--- src/rtl/rr_stream_mux.sv ---
// rtl/rr_stream_mux.sv - round-robin N-to-1 stream multiplexer with a registered output stage
// Optional packet lock (hold grant until in_last) is enabled by defining RR_STREAM_MUX_PKT_LOCK_EN.
module rr_stream_mux #(
  parameter int  N     = 4,
  parameter int  WIDTH = 8,
  localparam int SW    = $clog2(N)
) (
  input  logic               clk,
  input  logic               rst_n,
  input  logic [N*WIDTH-1:0] in_data,
  input  logic [N-1:0]       in_valid,
  output logic [N-1:0]       in_ready,
`ifdef RR_STREAM_MUX_PKT_LOCK_EN
  input  logic [N-1:0]       in_last,
`endif
  output logic [WIDTH-1:0]   out_data,
  output logic [SW-1:0]      out_sel,
  output logic               out_valid,
  input  logic               out_ready
);

  logic [SW-1:0]    ptr;
  logic             load_en;
  logic             grant_found;
  logic [SW-1:0]    grant_idx;
  logic [SW-1:0]    cand_idx;
  logic [WIDTH-1:0] chan_data [N];
`ifdef RR_STREAM_MUX_PKT_LOCK_EN
  logic             lock_q;
`endif

  for (genvar i = 0; i < N; i++) begin : g_unpack
    assign chan_data[i] = in_data[i*WIDTH +: WIDTH];
  end

  assign load_en = !out_valid || out_ready;

  // Search starts one past the last grant so every waiting channel is reached within N grants.
  always_comb begin
    grant_found = 1'b0;
    grant_idx   = '0;
    cand_idx    = '0;
    for (int k = 1; k <= N; k++) begin
      cand_idx = SW'((int'(ptr) + k) % N);
      if (!grant_found && in_valid[cand_idx]) begin
        grant_found = 1'b1;
        grant_idx   = cand_idx;
      end
    end
`ifdef RR_STREAM_MUX_PKT_LOCK_EN
    // Mid-packet the last granted channel (ptr) is the only candidate.
    if (lock_q) begin
      grant_found = in_valid[ptr];
      grant_idx   = ptr;
    end
`endif
  end

  always_comb begin
    in_ready = '0;
    if (rst_n && load_en && grant_found) begin
      in_ready[grant_idx] = 1'b1;
    end
  end

  always_ff @(posedge clk or negedge rst_n) begin
    if (!rst_n) begin
      out_valid <= 1'b0;
      out_data  <= '0;
      out_sel   <= '0;
      ptr       <= SW'(N - 1);
`ifdef RR_STREAM_MUX_PKT_LOCK_EN
      lock_q    <= 1'b0;
`endif
    end else if (load_en) begin
      if (grant_found) begin
        out_valid <= 1'b1;
        out_data  <= chan_data[grant_idx];
        out_sel   <= grant_idx;
        ptr       <= grant_idx;
`ifdef RR_STREAM_MUX_PKT_LOCK_EN
        lock_q    <= !in_last[grant_idx];
`endif
      end else begin
        out_valid <= 1'b0;
      end
    end
  end

endmodule

--- config.mk ---
export PLATFORM = ihp-sg13g2
export DESIGN_NAME = rr_stream_mux
export DESIGN_NICKNAME = d
export VERILOG_FILES = /design/src/rtl/rr_stream_mux.sv
export SDC_FILE = /design/constraint.sdc
export NUM_CORES = 1
export LEC_CHECK = 0
export BUFFER_PORTS_ARGS = -buffer_cell sg13g2_buf_2
export CAP_MARGIN = 5
export CELL_PAD_IN_SITES_DETAIL_PLACEMENT = 1
export CELL_PAD_IN_SITES_GLOBAL_PLACEMENT = 1
export CORE_UTILIZATION = 36
export CTS_CLUSTER_DIAMETER = 60
export DETAILED_ROUTE_END_ITERATION = 7
export PLACE_DENSITY = 0.89
export SYNTH_ARGS = -nofsm -noshare
export SYNTH_HDL_FRONTEND = slang
export SYNTH_SLANG_ARGS = --single-unit
export TNS_END_PERCENT = 30
--- constraint.sdc ---
create_clock -name clk -period 3.5 [get_ports clk]
set_clock_uncertainty 0.05 [all_clocks]
set_input_delay 0.7 -clock clk [delete_from_list [all_inputs] [get_ports clk]]
set_output_delay 0.7 -clock clk [all_outputs]
set_load 0.02 [all_outputs]
==> metrics, run 1 <==
status finished, final reports clean; Sink Count 13; Starting Density 0.377; via-per-instance ratio 5.27; n_diodes 0; cell area power density 217 nW/um^2; Die ar. 10400 um^2; Synth top area share 0.397; overall routed net length 4.37 mm; worst-margin pin slew 0.480 ns; clk buf depth 2; relative slew slack 0.809; Routability Congestion 0.599; Yosys reg bits 13; Critical Path Max Stage Delay 0.39 ns; ranking of synthesized cells by area dfrbpq_1, mux2_1, inv_1, a221oi_1, nor2_1; crit-path leading delay family compound AO/OA/AOI/OAI gates; Tcrit/Tclk final 0.692; Avg Inst Size Synth 15.1 um^2; Worst Path Max Fanout 8; Setup CP Type in -> out; # H-tree levels 1; worst-skew pair later-pin latency 0.18 ns; CP Data Arrival Time 1.67 ns; I/O pin count 54; number of buffers inserted by hold repair at cts 0; Die W 102 um; Critical Path RT 2.75 ns; Max Cap Viol 0; Synthesized Nets 145; fraction of layout cells with a size suffix above 1 0.339; Min Hold Slack 0.279 ns; startpoint types input pin; Final setup viols 0; Final Max Tran Viols 0; FP Rows 17; crit path time final 2.42 ns; reg2reg start ptr[1]; R2R Path End out_data[7]; Root Driver buf_2; largest net degree at the start of global routing 9; Combinational Power Share 0.340; switching power of the nets 0.122 mW; r2r worst-path depth 6; DR WL/cell 26.5 um; DR iter-0 viols 28; peak supply drop 0.814 mV; Synth Cell Area 1600 um^2; Cells after Synth 106; hold endpoint out_sel[1]; pins over their fanout limit 0; core box area 4260 um^2; Tapcells 0; CTS tree done; First-pass DRT Iterations 4; worst min-delay path class reg -> reg; Sw Share 0.265; Final Hold Fails 0; first-pass GRT wire length 6.90 mm; Fin Setup TNS 0 ns; Layout Nets 205; P_int 0.337 mW; initial antenna violation count 0; Die Ht 102 um; GRT Util Overall 0.0607; Crit. Startpoint in_valid[1]; Vias 869; clock-pin slew on the worst setup and hold paths 0.07 ns; P&R area growth vs syn 32.0%; leakage 127 nW; CP Capture Type output pin; total gr overflow 0; Reg2Reg Setup Slack 1.85 ns; area leader, netlist dfrbpq_1; synth warn 1; post-CTS setup buffers 0; Seq pwr share 0.552; # DRC 0; worst path cell trace buf_2 -> nor2b_1 -> a21oi_1 -> o21ai_1 -> nor2b_1 -> buf_2; CP max-delay cell o21ai_1; RSZ-0062 raised after global routing no; buffers and inverters on the worst path 2; PortBufs 53; Hold Path Origin out_sel[1]; unique cell type count in the Yosys netlist 20; f_max 413 MHz; PostCTS Resize Cnt 0; Clk network pwr share 0.108; Seq/Total Area, Yosys 0.397; vias in the first global route 984; CTS buffer count 3; HPWL after detailed placement 3.74 mm; hold depth 1; remaining antenna violation count 0
==> layout by cell type, fill, tap and decap left out <==
cell type / count
a21o_1: 1
a21oi_1: 3
a221oi_1: 7
a22oi_1: 1
and2_1: 3
buf_1: 6
buf_2: 56
dfrbpq_1: 13
inv_1: 30
mux2_1: 18
mux4_1: 1
nand2_1: 2
nand2b_1: 4
nand3_1: 1
nand3b_1: 1
nor2_1: 10
nor2b_1: 3
o21ai_1: 3
or2_1: 1
or3_1: 1
==> final cells by class <==
cell class | instances | area, um^2
Clock inverter | 1 | 5.44
Inverter | 29 | 158
Fill cell | 322 | 2140
Timing Repair Buffer | 59 | 524
Clock buffer | 3 | 27.2
Sequential cell | 13 | 637
Multi-Input combinational cell | 60 | 766
==> worst max-delay path by stage <==
stage                  end  depth (start not counted)
6_report       in_ready[1]                          6
5_1_grt        in_ready[1]                          8
4_1_cts        in_ready[1]                          6
3_5_place_dp   in_ready[1]                          6
3_3_place_gp   in_ready[1]                          6
2_1_floorplan  in_ready[1]                          6
==> power by group through the flow <==
stage	clock network, mW	registers, mW	logic (mW)
3_5_place_dp	0	0.257	0.158
6_report	0.0497	0.253	0.156
3_3_place_gp	0	0.256	0.153
5_1_grt	0.0580	0.255	0.171
4_1_cts	0.0504	0.253	0.158
2_1_floorplan	0	0.272	0.0826
==> layer usage <==
metal | wire length, um | vias up | global-route usage
Metal2 | 2520 | 390 | 0.165
Metal5 | 0 | - | 0
Metal1 | - | 473 | -
Metal4 | 22 | 0 | 0
Metal3 | 1830 | 6 | 0.0884
==> cell usage after synthesis <==
cell type  number
a221oi_1        7
and2_1          3
mux2_1         18
or2_1           1
dfrbpq_1       13
nand2b_1        4
nand3_1         1
a21o_1          1
nand2_1         2
buf_1           2
or3_1           1
a22oi_1         1
nor2_1         10
o21ai_1         3
a21oi_1         3
inv_1          29
buf_4           2
nand3b_1        1
mux4_1          1
nor2b_1         3
==> state kept, by name (all words and copies together), names as in the netlist <==
signal,flops
out_data,8
out_sel,2
ptr,2
out_valid,1
==> logic make-up (layout without fill, tap and decap cells) <==
logic type,Yosys count,after routing,synth area share
multiplexers,19,19,0.227
AND/OR/NAND/NOR,26,26,0.138
flip-flops,13,13,0.397
AO/OA/AOI/OAI,15,15,0.112
buffers and inverters,33,92,0.126
==> metrics by stage <==
| stage | instance area, um^2 | setup slack, ns | utilization | total power, mW | cells |
|---|---|---|---|---|---|
| 3_5_place_dp | 2080 | 1.05 | 0.490 | 0.414 | 161 |
| 2_1_floorplan | 1600 | 1.34 | - | 0.354 | 106 |
| 3_3_place_gp | 2080 | 1.12 | 0.490 | 0.409 | 161 |
| 5_1_grt | 2120 | 0.950 | 0.497 | 0.484 | 165 |
| 4_1_cts | 2120 | 1.06 | 0.497 | 0.462 | 165 |
| 6_report | 2120 | 1.08 | 0.497 | 0.459 | 165 |
==> worst register-to-register path: stages, from the launching register on <==
cell      delay [ns]
dfrbpq_1        0.23
nand2b_1        0.10
a21oi_1         0.07
o21ai_1         0.39
buf_1           0.29
mux2_1          0.21
a221oi_1        0.16
(Power assumes the default switching activity.)
==> run 2: changes to the inputs <==
- CORE_UTILIZATION: 36 -> 34
- PLACE_DENSITY: 0.89 -> 0.85
- clock period: 3.5 -> 2.5 ns (I/O delays scaled with it)
==> run 2 against run 1 <==
Compared with the run above:
- setup slack got worse by 0.44 ns
- final cell count rose by 0.61%
- flip-flop and latch count did not move
- worst hold slack got worse by 0.0041 ns
- sequential share of layout area fell by 0.10 points
- highest routed layer unchanged
- routed wire length rose by 1.3%
- clock-buffer cell count did not move
==> metrics, run 2 (synthesis gave the netlist of run 1 again) <==
Final Max Tran Viols 0 (unchanged); Final Hold Fails 0 (unchanged); peak supply drop 2.57 mV (was 0.814 mV); Largest register FFs 8 (unchanged); GR Util Metal3 0.0778 (was 0.0884); largest net degree at the start of global routing 9 (unchanged); Sink Count 13 (unchanged); GRT Util Overall 0.0583 (was 0.0607); number of buffers inserted by hold repair at cts 0 (unchanged); GR Util Metal4 0 (unchanged); status finished, final reports clean (unchanged); fraction of layout cells with a size suffix above 1 0.337 (was 0.339); Metal2 Use GR 0.168 (was 0.165); DR WL Metal4 77 um (was 22 um); Crit path top cell by count buf_2; Metal3 routed WL 1.70 mm (was 1.83 mm); RSZ-0062 raised after global routing no (unchanged); I/O pin count 54 (unchanged); worst path cell trace buf_2 -> nand2b_1 -> mux2_1 -> a21oi_1 -> nand3_1 -> nor2_1 -> buf_2 (was buf_2 -> nor2b_1 -> a21oi_1 -> o21ai_1 -> nor2b_1 -> buf_2); Critical Path RT 1.95 ns (was 2.75 ns); CTS buffer count 3 (unchanged); P&R area growth vs syn 32.5% (was 32.0%); Setup CP Type in -> out (unchanged); crit path time final 1.86 ns; Die Ht 104 um (was 102 um); Max Cap Viol 0 (unchanged); Final setup viols 0 (unchanged); Min Hold Slack 0.275 ns (was 0.279 ns); CP Data Arrival Time 1.31 ns (was 1.67 ns); Die W 104 um (was 102 um); clk buf depth 2 (unchanged); Critical Path Max Stage Delay 0.19 ns (was 0.39 ns); CP max-delay cell a21oi_1 (was o21ai_1); initial antenna violation count 0 (unchanged); overall routed net length 4.42 mm (was 4.37 mm); CP Capture Type output pin (unchanged); Root Driver buf_2 (unchanged); FP Rows 17 (unchanged); first-pass GRT wire length 6.84 mm (was 6.90 mm); vias in the first global route 956 (was 984); core box area 4380 um^2 (was 4260 um^2); clock-pin slew on the worst setup and hold paths 0.08 ns (was 0.07 ns); PostCTS Resize Cnt 0 (unchanged); HPWL after detailed placement 3.93 mm (was 3.74 mm); Tapcells 0 (unchanged); Worst Path Max Fanout 5 (was 8); via-per-instance ratio 5.25 (was 5.27); cell area power density 301 nW/um^2 (was 217 nW/um^2); WL Metal2 2.65 mm (was 2.52 mm); n_diodes 0 (unchanged); relative slew slack 0.882 (was 0.809); top flop regs out_data (8), out_sel (2), ptr (2) (unchanged); PortBufs 53 (unchanged); DR iter-0 viols 44 (was 28); CTS tree done (unchanged); f_max 537 MHz; post-CTS setup buffers 0 (unchanged); # DRC 0 (unchanged); Vias 872 (was 869); Starting Density 0.366 (was 0.377); Tcrit/Tclk final 0.745; remaining antenna violation count 0 (unchanged); worst min-delay path class reg -> reg (unchanged); Fin Setup TNS 0 ns (unchanged); # H-tree levels 1 (unchanged); total gr overflow 0 (unchanged); Die ar. 10800 um^2 (was 10400 um^2); Most Crowded Layer GR Metal2 (unchanged); fillers 334 (was 322); Routability Congestion 0.515 (was 0.599); First-pass DRT Iterations 4 (unchanged); Layout Nets 206 (was 205); largest reg by FF count out_data (unchanged); DR WL/cell 26.7 um (was 26.5 um); highest-count cells in the layout ignoring fill and taps buf_2, inv_1, mux2_1 (unchanged); worst-margin pin slew 0.295 ns (was 0.480 ns); worst-skew pair later-pin latency 0.17 ns (was 0.18 ns); leakage 133 nW (was 127 nW); startpoint types input pin (unchanged); pins over their fanout limit 0 (unchanged); most common cell after layout, fill and taps aside buf_2 (unchanged)
[run 2: changes by cell type in the layout (fill, tap and decap cells not counted), sizes merged]
cell,change
buf,+1
[run 2: worst paths after layout]
kind | depth (start not counted) | startpoint | end | slack (ns)
worst max register to register | 7 | ptr[1] | out_data[7] | 0.83
worst min register to register | 2 | out_data[3] | out_data[3] | 0.28
worst min-delay path | 2 | out_data[3] | out_data[3] | 0.28
min in group asynchronous | 1 | rst_n | out_sel[1] | 0.49
worst max-delay path | 7 | in_valid[3] | in_ready[2] | 0.64
max in group asynchronous | 2 | rst_n | out_data[2] | 1.64
[run 2: layer usage]
layer | up-vias | share of wire
Metal1 | 473 | -
Metal2 | 387 | 0.60
Metal3 | 12 | 0.38
Metal4 | 0 | 0.017
Metal5 | - | 0
[run 2: layout make-up]
type	count	area (um^2)	share of cell area
Sequential cell	13	637	0.300
Clock inverter	1	5.44	0.00256
Clock buffer	3	27.2	0.0128
Inverter	29	158	0.0743
Timing Repair Buffer	60	532	0.250
Multi-Input combinational cell	60	766	0.360
[run 2: worst max-delay path, delay by kind of cell]
family | cells | cell delay [ns]
AOI/OAI and AO/OA | 1 | 0.19
buffers and inverters | 2 | 0.20
muxes | 1 | 0.12
and+or+nand+nor | 3 | 0.30
[run 2: power by group]
group	total [mW]	switching [mW]	internal [mW]
logic	0.216	0.104	0.112
clock network	0.0699	0.0444	0.0254
registers	0.354	0.0191	0.335
[run 2: stage by stage]
stage / utilization / std cells / cell area [um^2] / worst slack [ns] / power, mW
2_1_floorplan: - / 106 / 1600 / 0.742 / 0.496
3_3_place_gp: 0.478 / 162 / 2090 / 0.625 / 0.570
3_5_place_dp: 0.478 / 162 / 2090 / 0.452 / 0.579
4_1_cts: 0.485 / 166 / 2120 / 0.634 / 0.646
5_1_grt: 0.485 / 166 / 2120 / 0.552 / 0.674
6_report: 0.485 / 166 / 2120 / 0.636 / 0.640
==> run 3: changes to the inputs <==
- clock period: 2.5 -> 1.85 ns (I/O delays scaled with it)
==> run 3 against run 2 <==
Compared with the run above:
- die area is the same
- non-clock buffer count increased by 1
- sequential share of layout area shrank 0.13 points
- worst hold slack got worse by 0.00081 ns
- flip-flop and latch count is the same
- sequential power grew 35%
- setup slack worse by 0.36 ns
- critical path depth is the same
- largest cell class unchanged
- largest power group unchanged
- highest routed layer unchanged
==> metrics, run 3 (synthesis gave the netlist of run 1 again) <==
status finished, final reports clean (unchanged); fin util 0.487 (was 0.485); FP Rows 17 (unchanged); number of buffers inserted by hold repair at cts 0 (unchanged); clk buf depth 2 (unchanged); overall routed net length 4.62 mm (was 4.42 mm); post-CTS setup buffers 0 (unchanged); core box area 4380 um^2 (unchanged); peak supply drop 2.57 mV (about the same); relative slew slack 0.874 (was 0.882); Vias 876 (was 872); Routability Congestion 0.514 (was 0.515); Worst Path Max Fanout 6 (was 5); final setup margin 0.278 ns (was 0.636 ns); first-pass GRT wire length 7.14 mm (was 6.84 mm); remaining antenna violation count 0 (unchanged); PostCTS Resize Cnt 0 (unchanged); Die Ht 104 um (unchanged); Starting Density 0.366 (unchanged); HPWL after detailed placement 3.99 mm (was 3.93 mm); Min Hold Slack 0.274 ns (was 0.275 ns); largest reg by FF count out_data (unchanged); Final Max Tran Viols 0 (unchanged); cell area after layout 2130 um^2 (was 2120 um^2); Final Hold Fails 0 (unchanged); GRT Util Overall 0.0611 (was 0.0583); DR WL/cell 27.7 um (was 26.7 um); CTS tree done (unchanged); P&R area growth vs syn 33.0% (was 32.5%); Tapcells 0 (unchanged); Layout Nets 207 (was 206); Die ar. 10800 um^2 (unchanged); I/O pin count 54 (unchanged); worst min-delay path class reg -> reg (unchanged); Largest register FFs 8 (unchanged); leakage 133 nW (about the same); crit path time final 1.57 ns; f_max 636 MHz; via-per-instance ratio 5.25 (about the same); pre-CTS WS 0.138 ns (was 0.452 ns); WL Metal2 2.92 mm (was 2.65 mm); Root Driver buf_2 (unchanged); clock-pin slew on the worst setup and hold paths 0.08 ns (about the same); worst-skew pair later-pin latency 0.17 ns (about the same); largest net degree at the start of global routing 9 (unchanged); cell area power density 409 nW/um^2 (was 301 nW/um^2); Fin Setup TNS 0 ns (unchanged); initial antenna violation count 0 (unchanged); # DRC 0 (unchanged); Max Cap Viol 0 (unchanged); top flop regs out_data (8), out_sel (2), ptr (2) (unchanged); PortBufs 53 (unchanged); highest-count cells in the layout ignoring fill and taps buf_2, inv_1, mux2_1 (unchanged); most common cell after layout, fill and taps aside buf_2 (unchanged); Area after DPL 2100 um^2 (was 2090 um^2); Tcrit/Tclk final 0.849; n_diodes 0 (unchanged); First-pass DRT Iterations 4 (unchanged); Final setup viols 0 (unchanged); fraction of layout cells with a size suffix above 1 0.341 (was 0.337); CP Data Arrival Time 1.15 ns (was 1.31 ns); RSZ-0062 raised after global routing no (unchanged); Die W 104 um (unchanged); Critical Path RT 1.43 ns (was 1.95 ns); startpoint types input pin (unchanged); # H-tree levels 1 (unchanged); Setup CP Type in -> out (unchanged); vias in the first global route 987 (was 956); CP Capture Type output pin (unchanged); Sink Count 13 (unchanged); Metal3 routed WL 1.67 mm (was 1.70 mm); CTS buffer count 3 (unchanged); DR iter-0 viols 50 (was 44); pins over their fanout limit 0 (unchanged); worst-margin pin slew 0.317 ns (was 0.295 ns); total gr overflow 0 (unchanged); DR WL Metal4 26 um (was 77 um)
## run 3: cell types whose count changed in the layout (fill, tap and decap cells not counted), sizes merged
cell	before	now
buf	63	64
## run 3: critical path: stages
cell and delay, ns:
buf_2 0.07, nor2b_1 0.13, a21oi_1 0.05, o21ai_1 0.11, buf_1 0.17, nor2b_1 0.14, buf_2 0.11
## run 3: layout make-up
| cell class | count | area (um^2) |
|---|---|---|
| Fill cell | 338 | 2250 |
| Clock buffer | 3 | 27.2 |
| Clock inverter | 1 | 5.44 |
| Timing Repair Buffer | 61 | 541 |
| Inverter | 29 | 158 |
| Multi-Input combinational cell | 60 | 766 |
| Sequential cell | 13 | 637 |
## run 3: through the flow
| step | instances | total power [mW] |
|---|---|---|
| after detailed placement | 163 | 0.788 |
| after floorplan | 106 | 0.670 |
| final | 167 | 0.872 |
| after CTS | 167 | 0.880 |
| after global routing | 167 | 0.920 |
| after global placement | 163 | 0.773 |
## run 3: path summary, 6_finish.rpt
check / startpoint / endpoint / slack (ns) / cells past startpoint
max: in_valid[1] / in_ready[3] / 0.28 / 7
max in group asynchronous: rst_n / out_data[2] / 1.12 / 2
min reg2reg: out_data[4] / out_data[4] / 0.27 / 2
max reg2reg: ptr[1] / out_data[2] / 0.35 / 7
min: out_data[4] / out_data[4] / 0.27 / 2
min in group asynchronous: rst_n / out_sel[0] / 0.34 / 1
## run 3: metal layers
| metal | global-route usage | vias up | part of all wire |
|---|---|---|---|
| Metal5 | 0 | - | 0 |
| Metal4 | 0 | 0 | 0.0056 |
| Metal3 | 0.0791 | 4 | 0.36 |
| Metal2 | 0.179 | 395 | 0.63 |
| Metal1 | - | 477 | - |
## run 3: report_power, final
part	internal, mW	switching, mW
Sequential	0.453	0.0257
Clock	0.0343	0.0595
Combinational	0.153	0.146
Total	0.641	0.232
